===== config.mk =====
export PLATFORM = ihp-sg13g2
export DESIGN_NAME = assoc_cache_ctrl
export DESIGN_NICKNAME = d
export VERILOG_FILES = /design/src/rtl/assoc_cache_ctrl.sv
export SDC_FILE = /design/constraint.sdc
export NUM_CORES = 1
export LEC_CHECK = 0
export ABC_AREA = 1
export BUFFER_PORTS_ARGS = -buffer_cell sg13g2_buf_1
export CELL_PAD_IN_SITES_DETAIL_PLACEMENT = 1
export CELL_PAD_IN_SITES_GLOBAL_PLACEMENT = 2
export CORE_MARGIN = 24
export CORE_UTILIZATION = 40
export CTS_CLUSTER_DIAMETER = 80
export CTS_CLUSTER_SIZE = 6
export DETAILED_ROUTE_END_ITERATION = 8
export GPL_TIMING_DRIVEN = 0
export PLACE_DENSITY_LB_ADDON = 0.12
export SLEW_MARGIN = 40
export SYNTH_ARGS = -nofsm -noshare
export SYNTH_HDL_FRONTEND = slang
export SYNTH_SLANG_ARGS = --single-unit

===== constraint.sdc =====
create_clock -name clock -period 2.85 [get_ports clock]
set_clock_uncertainty 0.2 [all_clocks]
set_input_delay 0.1425 -clock clock [delete_from_list [all_inputs] [get_ports clock]]
set_output_delay 0.1425 -clock clock [all_outputs]
set_load 0.03 [all_outputs]

===== src/rtl/assoc_cache_ctrl.sv =====
// assoc_cache_ctrl: N-way set-associative, write-back, write-allocate
// cache controller with internal tag/data arrays and round-robin victims.
//
// Ports:
//   clock, reset                 rising-edge clock, async active-low reset
//   cpu_req/we/addr/wdata        CPU request (held until cpu_ack)
//   cpu_rdata, cpu_ack, cpu_busy CPU response, one-cycle ack, busy flag
//   mem_req/we/addr/wdata        byte-serial memory burst, one beat/cycle
//   mem_rdata, mem_ready         fill byte, beat transfers when ready
//   hit_cnt, miss_cnt            saturating counters (PERF_CNT_EN)
//
// Optional feature macro: PERF_CNT_EN (counters; tied to 0 otherwise).
module assoc_cache_ctrl #(
    parameter int AWIDTH      = 16,
    parameter int DWIDTH      = 8,
    parameter int WAYS        = 2,
    parameter int SETS        = 8,
    parameter int BLOCK_BYTES = 4
) (
    input  logic              clock,
    input  logic              reset,
    input  logic              cpu_req,
    input  logic              cpu_we,
    input  logic [AWIDTH-1:0] cpu_addr,
    input  logic [DWIDTH-1:0] cpu_wdata,
    output logic [DWIDTH-1:0] cpu_rdata,
    output logic              cpu_ack,
    output logic              cpu_busy,
    output logic              mem_req,
    output logic              mem_we,
    output logic [AWIDTH-1:0] mem_addr,
    output logic [DWIDTH-1:0] mem_wdata,
    input  logic [DWIDTH-1:0] mem_rdata,
    input  logic              mem_ready,
    output logic [15:0]       hit_cnt,
    output logic [15:0]       miss_cnt
);

    localparam int OFFW = $clog2(BLOCK_BYTES);
    localparam int IDXW = $clog2(SETS);
    localparam int TAGW = AWIDTH - IDXW - OFFW;
    localparam int WAYW = (WAYS > 1) ? $clog2(WAYS) : 1;

    typedef enum logic [2:0] {
        IDLE,
        LOOKUP,
        WBACK,
        FILL,
        RESP
    } state_t;

    state_t state, state_n;

    logic [AWIDTH-1:0] q_addr;
    logic              q_we;
    logic [DWIDTH-1:0] q_wdata;

    logic [SETS-1:0]   valid [WAYS];
    logic [SETS-1:0]   dirty [WAYS];
    logic [TAGW-1:0]   tags  [WAYS][SETS];
    logic [DWIDTH-1:0] data  [WAYS][SETS][BLOCK_BYTES];
    logic [WAYW-1:0]   rr_ptr [SETS];

    logic [OFFW-1:0]   beat;
    logic [WAYW-1:0]   victim;
    logic              victim_rr;
    logic [TAGW-1:0]   victim_tag;
    // gap holds mem_req low for one cycle between write-back and fill
    logic              gap;
    // refill marks the re-lookup after a fill so it is not counted
    logic              refill;

    logic [TAGW-1:0]   q_tag;
    logic [IDXW-1:0]   q_idx;
    logic [OFFW-1:0]   q_off;

    logic              hit;
    logic [WAYW-1:0]   hit_way;
    logic              inv_found;
    logic [WAYW-1:0]   inv_way;
    logic [WAYW-1:0]   pick_way;
    logic              last_beat;
    logic              xfer;

    assign q_tag = q_addr[AWIDTH-1 -: TAGW];
    assign q_idx = q_addr[OFFW +: IDXW];
    assign q_off = q_addr[OFFW-1:0];

    assign last_beat = (beat == OFFW'(BLOCK_BYTES - 1));
    assign xfer      = mem_req && mem_ready;

    always_comb begin
        hit       = 1'b0;
        hit_way   = '0;
        inv_found = 1'b0;
        inv_way   = '0;
        for (int w = 0; w < WAYS; w++) begin
            if (!hit && valid[w][q_idx] && tags[w][q_idx] == q_tag) begin
                hit     = 1'b1;
                hit_way = WAYW'(w);
            end
            if (!inv_found && !valid[w][q_idx]) begin
                inv_found = 1'b1;
                inv_way   = WAYW'(w);
            end
        end
        pick_way = inv_found ? inv_way : rr_ptr[q_idx];
    end

    always_comb begin
        mem_req   = 1'b0;
        mem_we    = 1'b0;
        mem_addr  = '0;
        mem_wdata = '0;
        if (state == WBACK) begin
            mem_req   = 1'b1;
            mem_we    = 1'b1;
            mem_addr  = {victim_tag, q_idx, beat};
            mem_wdata = data[victim][q_idx][beat];
        end else if (state == FILL && !gap) begin
            mem_req  = 1'b1;
            mem_addr = {q_tag, q_idx, beat};
        end
    end

    always_comb begin
        state_n = state;
        unique case (state)
            IDLE: begin
                if (cpu_req && !cpu_busy)
                    state_n = LOOKUP;
            end
            LOOKUP: begin
                if (hit)
                    state_n = RESP;
                else if (valid[pick_way][q_idx] && dirty[pick_way][q_idx])
                    state_n = WBACK;
                else
                    state_n = FILL;
            end
            WBACK: begin
                if (xfer && last_beat)
                    state_n = FILL;
            end
            FILL: begin
                if (xfer && last_beat)
                    state_n = LOOKUP;
            end
            RESP: state_n = IDLE;
            default: state_n = IDLE;
        endcase
    end

    always_ff @(posedge clock or negedge reset) begin
        if (!reset) begin
            state      <= IDLE;
            q_addr     <= '0;
            q_we       <= 1'b0;
            q_wdata    <= '0;
            cpu_rdata  <= '0;
            cpu_ack    <= 1'b0;
            cpu_busy   <= 1'b0;
            beat       <= '0;
            victim     <= '0;
            victim_rr  <= 1'b0;
            victim_tag <= '0;
            gap        <= 1'b0;
            refill     <= 1'b0;
            for (int w = 0; w < WAYS; w++) begin
                valid[w] <= '0;
                dirty[w] <= '0;
            end
            for (int s = 0; s < SETS; s++)
                rr_ptr[s] <= '0;
        end else begin
            state   <= state_n;
            cpu_ack <= 1'b0;
            unique case (state)
                IDLE: begin
                    if (cpu_busy) begin
                        cpu_busy <= 1'b0;
                    end else if (cpu_req) begin
                        q_addr   <= cpu_addr;
                        q_we     <= cpu_we;
                        q_wdata  <= cpu_wdata;
                        cpu_busy <= 1'b1;
                        refill   <= 1'b0;
                    end
                end
                LOOKUP: begin
                    if (hit) begin
                        if (q_we)
                            dirty[hit_way][q_idx] <= 1'b1;
                        else
                            cpu_rdata <= data[hit_way][q_idx][q_off];
                    end else begin
                        victim     <= pick_way;
                        victim_rr  <= !inv_found;
                        victim_tag <= tags[pick_way][q_idx];
                        beat       <= '0;
                    end
                end
                WBACK: begin
                    if (xfer) begin
                        beat <= beat + 1'b1;
                        if (last_beat)
                            gap <= 1'b1;
                    end
                end
                FILL: begin
                    gap <= 1'b0;
                    if (xfer) begin
                        beat <= beat + 1'b1;
                        if (last_beat) begin
                            valid[victim][q_idx] <= 1'b1;
                            dirty[victim][q_idx] <= 1'b0;
                            refill <= 1'b1;
                            if (victim_rr)
                                rr_ptr[q_idx] <=
                                    (rr_ptr[q_idx] == WAYW'(WAYS - 1)) ?
                                    '0 : rr_ptr[q_idx] + 1'b1;
                        end
                    end
                end
                RESP: cpu_ack <= 1'b1;
                default: ;
            endcase
        end
    end

    // Tag and data storage carry no reset; valid bits qualify them.
    always_ff @(posedge clock) begin
        if (state == LOOKUP && hit && q_we)
            data[hit_way][q_idx][q_off] <= q_wdata;
        if (state == FILL && xfer) begin
            data[victim][q_idx][beat] <= mem_rdata;
            if (last_beat)
                tags[victim][q_idx] <= q_tag;
        end
    end

`ifdef PERF_CNT_EN
    always_ff @(posedge clock or negedge reset) begin
        if (!reset) begin
            hit_cnt  <= '0;
            miss_cnt <= '0;
        end else if (state == LOOKUP) begin
            if (hit && !refill && hit_cnt != 16'hFFFF)
                hit_cnt <= hit_cnt + 16'd1;
            if (!hit && miss_cnt != 16'hFFFF)
                miss_cnt <= miss_cnt + 16'd1;
        end
    end
`else
    assign hit_cnt  = '0;
    assign miss_cnt = '0;
`endif

endmodule


==> results of run 1 <==
[area by class of cell]
| type | instances | area (sq um) |
|---|---|---|
| plain buffers | 508 | 9700 |
| inverters | 320 | 2070 |
| tie cells | 720 | 5230 |
| repair buffers | 912 | 13800 |
| multi-input cells | 3851 | 33800 |
| fillers | 13065 | 86400 |
| flip-flops and latches | 782 | 38300 |
| clock buffers | 191 | 8660 |
| clock inverters | 15 | 105 |
[metrics by stage]
stage / setup TNS, ns / power (mW) / setup WS [ns]
after floorplan: 0 / 22.4 / 0.565
after global placement: -148.63 / 27.5 / -0.984
after detailed placement: -861.48 / 28.7 / -2.14
after CTS: -152.13 / 44.7 / -0.440
after global routing: -240.75 / 47.0 / -0.664
final: -136.78 / 46.0 / -0.486
[flip-flops by register name, summed over array words and instances (netlist names)]
signal      count
data          512
tags          176
dirty          16
q_addr         16
valid          16
victim_tag     11
cpu_rdata       8
q_wdata         8
rr_ptr          8
state           3
beat            2
cpu_ack         1
cpu_busy        1
gap             1
q_we            1
victim          1
victim_rr       1
[per-layer routing]
metal | track usage (%) | vias up | share of wire (%) | routed length (um)
Metal5 | 0.831 | - | 2.0 | 7370
Metal4 | 5.42 | 487 | 13 | 48600
Metal3 | 29.3 | 3277 | 43 | 156000
Metal2 | 39.9 | 23339 | 42 | 155000
Metal1 | - | 21394 | - | -
[cell usage in the layout, fill, tap and decap left out, types with 32 or more instances in the layout]
cell           synthesis  layout
tielo                  1      32
tiehi                  1     688
buf_4                 93     147
nand2b_1              33      33
nand2_1             1432    1263
inv_1                303     293
nor2b_1              174     161
dfrbpq_1             782     779
nor2_1               506     405
buf_8                 88     265
a22oi_1              190     190
nand3_1              147     147
a21oi_1              134     111
nor2b_2               20      33
o21ai_1              779     779
nor2_2                69     170
dlygate4sd3_1          0      52
nand4_1               36      36
buf_16                37     374
nor3_1               172     168
nand2_2               59     228
buf_2                113     181
buf_1                191     592
[power by group]
part / internal [mW] / total (mW) / switching [mW]
logic: 4.60 / 13.9 / 9.34
clock network: 9.76 / 14.1 / 4.35
registers: 16.9 / 17.9 / 1.01
total: 31.3 / 46.0 / 14.7
[repair_timing]
action / in CTS / in global routing
endpoints found under the setup margin: 749 / 604
setup buffers: 185 / 255
resized for setup: 923 / 621
pin swaps: 153 / 256
hold buffers: 52 / 0
hold endpoints to repair: 50 / 0
[worst paths after layout]
check / from / endpoint / cells after the start
worst max-delay path: q_addr[3] / cpu_rdata[3] / 32
worst min-delay path: valid[13] / valid[13] / 2
worst max register to register: q_addr[3] / cpu_rdata[3] / 32
worst min register to register: valid[13] / valid[13] / 2
max in group asynchronous: reset / rr_ptr[4] / 5
min in group asynchronous: reset / cpu_rdata[7] / 3
[cells by family after synthesis]
kind of cell | synth area share (%)
simple gates | 26.8
compound gates | 13.2
buf+inv | 11.7
flops | 47.7
mux | 0.384
xor+xnor | 0.145
other cells | 0.0181
[worst register-to-register path, delay by kind of cell (launching register included)]
kind	cells	stage delay, ns
simple gates	20	1.75
buf+inv	12	1.11
flops	1	0.18
==> impl_metrics.env, run 1 <==
export IMPL_outcome="finished with violations"
export IMPL_violations="max-fanout violations, negative setup slack"
export IMPL_final_hold_viol_count=0
export IMPL_p_per_area_nw_per_um2=412
export IMPL_taps=0
export IMPL_gp_congestion=0.644
export IMPL_core_sq_um=198000
export IMPL_first_pass_iters=7
export IMPL_cts_tree="done"
export IMPL_routed_wirelength_um=367000
export IMPL_root_buffer="buf_16"
export IMPL_max_freq_mhz=300
export IMPL_hold_slack_ns=0.0827
export IMPL_synth_flop_cell="dfrbpq_1"
export IMPL_grt_usage_pct=18.5
export IMPL_nets=7316
export IMPL_grt_pass1_wl_um=470000
export IMPL_die_w_um=496
export IMPL_clk_latency_ns=0.43
export IMPL_cpMostUsedCell="buf_8"
export IMPL_drc=0
export IMPL_synth_seq_cells=782
export IMPL_area_delta_synth_final_pct=39.1
export IMPL_synthCells=5477
export IMPL_grt_pass1_vias=45572
export IMPL_grt_overflow=0
export IMPL_hpwl_um=291000
export IMPL_ys_seq_area_share_pct=47.7
export IMPL_dr_first_iter_drc_count=5382
export IMPL_setup_violations=565
export IMPL_cp_end_kind="flip-flop"
export IMPL_n_antenna_cell=0
export IMPL_yosys_area_top_type_share_pct=47.7
export IMPL_cp_data_required_time_ns=2.96
export IMPL_rsz0062_at_grt="yes"
export IMPL_drv_fanout=1
export IMPL_worst_setup_path_start_kind="flip-flop"
export IMPL_cts_htree_levels=5
export IMPL_period_minus_slack_ns=3.34
export IMPL_setup_ws_ns=-0.486
export IMPL_grt_max_degree=17
export IMPL_synth_area_sq_um=80300
export IMPL_leakagePower_nw=5650
export IMPL_hold_path_class="reg2reg"
export IMPL_synthTopCellsByCount="nand2_1, dfrbpq_1, o21ai_1"
export IMPL_clkSinkCount=782
export IMPL_clk_pin_slew_ns=0.02
export IMPL_finalCritPeriodShare_pct=117
export IMPL_path_buf_inv=12
export IMPL_die_h_um=496
export IMPL_synth_warnings=1
export IMPL_ir_drop_mv=23.8
export IMPL_io_buffers=72
export IMPL_fin_area_sq_um=112000
export IMPL_final_antenna_net_count=0
export IMPL_worstPathMaxFanout=8
export IMPL_drive_gt1_share_pct=20.3
export IMPL_worstSetupPathType="reg2reg"
export IMPL_placed_cells=6648
export IMPL_fin_cells=7299
export IMPL_antenna_found_initial=5
export IMPL_num_rows=117
export IMPL_dr_total_vias=48497
export IMPL_numCtsBuffers=184
export IMPL_drv_slew=0
export IMPL_max_slew_margin_pct=76.2
export IMPL_wl_per_cell_um=50.3
export IMPL_clockBufferDepth=4
export IMPL_num_io_pins=105
export IMPL_yosysUniqueCellTypes=38
export IMPL_syn_avg_cell_area_sq_um=14.7
export IMPL_yosysMostFrequentCell="nand2_1"
export IMPL_synth_area_leaders="dfrbpq_1, nand2_1, o21ai_1, nor2_1, buf_8"
export IMPL_synth_top_area_cell="dfrbpq_1"
export IMPL_worst_pin_slew_ns=0.596
export IMPL_start_util_pct=40.5
export IMPL_worst_path_max_delay_cell="nand3_1"
export IMPL_r2r_slack_ns=-0.49
export IMPL_max_stage_delay_ns=0.24
export IMPL_arrival_ns=3.44
export IMPL_final_util_pct=56.4
export IMPL_die_area_sq_um=246000
export IMPL_via_per_inst=6.64
export IMPL_critPathTopFamily="simple AND/OR/NAND/NOR gates"
export IMPL_drv_cap=0
export IMPL_placed_cell_area_sq_um=88800
Power figures use the tool's default switching activity.
==> run 2, diff against run 1 <==
--- a/config.mk
+++ b/config.mk
@@ -7,8 +7,8 @@
 export LEC_CHECK = 0
 export ABC_AREA = 1
 export BUFFER_PORTS_ARGS = -buffer_cell sg13g2_buf_1
-export CELL_PAD_IN_SITES_DETAIL_PLACEMENT = 1
-export CELL_PAD_IN_SITES_GLOBAL_PLACEMENT = 2
+export CELL_PAD_IN_SITES_DETAIL_PLACEMENT = 0
+export CELL_PAD_IN_SITES_GLOBAL_PLACEMENT = 1
 export CORE_MARGIN = 24
 export CORE_UTILIZATION = 40
 export CTS_CLUSTER_DIAMETER = 80
==> constraint.sdc (replaced) <==
create_clock -name clock -period 3.05 [get_ports clock]
set_clock_uncertainty 0.2 [all_clocks]
set_input_delay 0.1525 -clock clock [delete_from_list [all_inputs] [get_ports clock]]
set_output_delay 0.1525 -clock clock [all_outputs]
set_load 0.03 [all_outputs]
==> impl_metrics.env, run 2 (same netlist as run 1, synthesis figures left out) <==
export IMPL_grt_overflow=0
export IMPL_gp_congestion=0.657
export IMPL_leakagePower_nw=6450
export IMPL_top_register="data"
export IMPL_worstSetupPathType="reg2reg"
export IMPL_worstPathMaxFanout=8
export IMPL_final_util_pct=54.4
export IMPL_intPower_mw=29.4
export IMPL_worst_pin_slew_ns=0.521
export IMPL_die_area_sq_um=246000
export IMPL_grt_usage_pct=17.5
export IMPL_metal3_length_um=149000
export IMPL_antenna_found_initial=4
export IMPL_largest_reg_flops=512
export IMPL_cts_htree_levels=5
export IMPL_cpMostUsedCell="nand2_2"
export IMPL_dr_first_iter_drc_count=5272
export IMPL_routed_wirelength_um=342000
export IMPL_hold_path_class="in2async"
export IMPL_cts_tree="done"
export IMPL_drive_gt1_share_pct=18.7
export IMPL_area_delta_synth_final_pct=34.2
export IMPL_metal4_wirelength_um=49700
export IMPL_rsz0062_at_grt="yes"
export IMPL_taps=0
export IMPL_switching_power_mw=13.4
export IMPL_dr_total_vias=47415
export IMPL_num_rows=117
export IMPL_worst_setup_path_start_kind="flip-flop"
export IMPL_clockBufferDepth=4
export IMPL_worst_path_max_delay_cell="nand3_1"
export IMPL_io_buffers=72
export IMPL_grt_max_degree=17
export IMPL_clock_power_share_pct=31.3
export IMPL_via_per_inst=6.58
export IMPL_die_h_um=496
export IMPL_start_util_pct=40.5
export IMPL_finalCritPeriodShare_pct=109
export IMPL_max_freq_mhz=302
export IMPL_grt_pass1_vias=44071
export IMPL_nets=7223
export IMPL_violations="max-fanout violations, negative setup slack"
export IMPL_swShare_pct=31.3
export IMPL_first_pass_iters=5
export IMPL_cp_end_kind="flip-flop"
export IMPL_arrival_ns=3.42
export IMPL_outcome="finished with violations"
export IMPL_drv_slew=0
export IMPL_grt_pass1_wl_um=444000
export IMPL_final_antenna_net_count=0
export IMPL_timing_setup_tns_ns=-16.55
export IMPL_num_io_pins=105
export IMPL_hpwl_um=276000
export IMPL_period_minus_slack_ns=3.31
export IMPL_ir_drop_mv=12.9
export IMPL_max_slew_margin_pct=79.2
export IMPL_setup_violations=272
export IMPL_final_hold_viol_count=0
export IMPL_pwr_share_seq_pct=39.2
export IMPL_cp_data_required_time_ns=3.15
export IMPL_final_common_cell="nand2_1"
export IMPL_final_cell_mix="nand2_1, o21ai_1, dfrbpq_1, tiehi, buf_1"
export IMPL_drv_fanout=1
export IMPL_p_per_area_nw_per_um2=397
export IMPL_wl_per_cell_um=47.4
export IMPL_place_ws_ns=-1.81
export IMPL_pwr_share_comb_pct=29.5
export IMPL_drc=0
export IMPL_clk_pin_slew_ns=0.02
export IMPL_max_stage_delay_ns=0.37
export IMPL_numCtsBuffers=186
export IMPL_drv_cap=0
export IMPL_clk_latency_ns=0.43
export IMPL_core_sq_um=198000
export IMPL_metal2Wirelength_um=136000
export IMPL_clkSinkCount=782
export IMPL_top_regs="data x512, tags x176"
export IMPL_root_buffer="buf_16"
export IMPL_die_w_um=496
export IMPL_setup_ws_ns=-0.261
-- run 2: cell count changes in the layout (fill, tap and decap cells not counted), moves of 24 or more --
cell / delta
nand2_1: +37
buf_4: +24
nand2_2: -37
buf_16: -73
buf_8: -28
-- run 2: per-layer routing --
| metal | GRT usage, % | share of wire [%] |
|---|---|---|
| Metal2 | 36.7 | 40 |
| Metal3 | 27.9 | 44 |
| Metal5 | 1.07 | 2.2 |
| Metal4 | 5.50 | 15 |
-- run 2: worst paths after layout --
check | from | to | slack [ns] | depth (start not counted)
min in group clock | tags[0][58] | tags[0][58] | 0.09 | 2
hold reg to reg | tags[0][58] | tags[0][58] | 0.09 | 2
hold / removal | reset | valid[15] | 0.09 | 3
setup / recovery | q_addr[3] | cpu_rdata[4] | -0.26 | 34
setup reg to reg | q_addr[3] | cpu_rdata[4] | -0.26 | 34
max in group asynchronous | reset | victim_tag[6] | 1.70 | 6
-- run 2: layout make-up --
type | instances | area [sq um]
Multi-Input combinational cell | 3851 | 33700
Buffer | 514 | 8680
Inverter | 320 | 2050
Antenna cell | 2 | 10.9
Clock inverter | 14 | 112
Tie cell | 720 | 5230
Clock buffer | 197 | 8890
Fill cell | 11136 | 90300
Timing Repair Buffer | 811 | 10800
Sequential cell | 782 | 38300
-- run 2: through the flow --
stage / power (mW) / hold WS (ns) / std cells / cell area (sq um)
detailed placement: 26.6 / 0.0756 / 6649 / 88800
CTS: 42.0 / 0.00694 / 7183 / 106000
global route: 43.8 / 0.00343 / 7211 / 108000
finish: 42.7 / 0.0851 / 7211 / 108000
global placement: 25.5 / 0.0747 / 6267 / 86000
floorplan: 20.9 / 0.0495 / 6195 / 85500
-- run 2: timing repair --
item | CTS | global route
gates resized for setup | 884 | 305
setup endpoints to repair | 727 | 550
gates cloned | 0 | 0
hold buffers | 51 | 0
setup buffers | 278 | 79
endpoints found under the hold margin | 50 | 0
pin swaps | 151 | 126
-- run 2: worst max-delay path: cells and delay by family, from the launching register on --
family                 cells  cell delay, ns
buffers and inverters     13            1.05
and+or+nand+nor           21            1.74
DFF                        1            0.18
-- run 2: power groups by stage --
stage / Combinational, mW / Clock [mW] / Sequential [mW]
2_1_floorplan: 4.64 / 0 / 16.3
3_3_place_gp: 8.77 / 0 / 16.8
3_5_place_dp: 9.79 / 0 / 16.8
4_1_cts: 11.9 / 13.3 / 16.7
5_1_grt: 13.2 / 13.8 / 16.8
6_report: 12.6 / 13.4 / 16.7
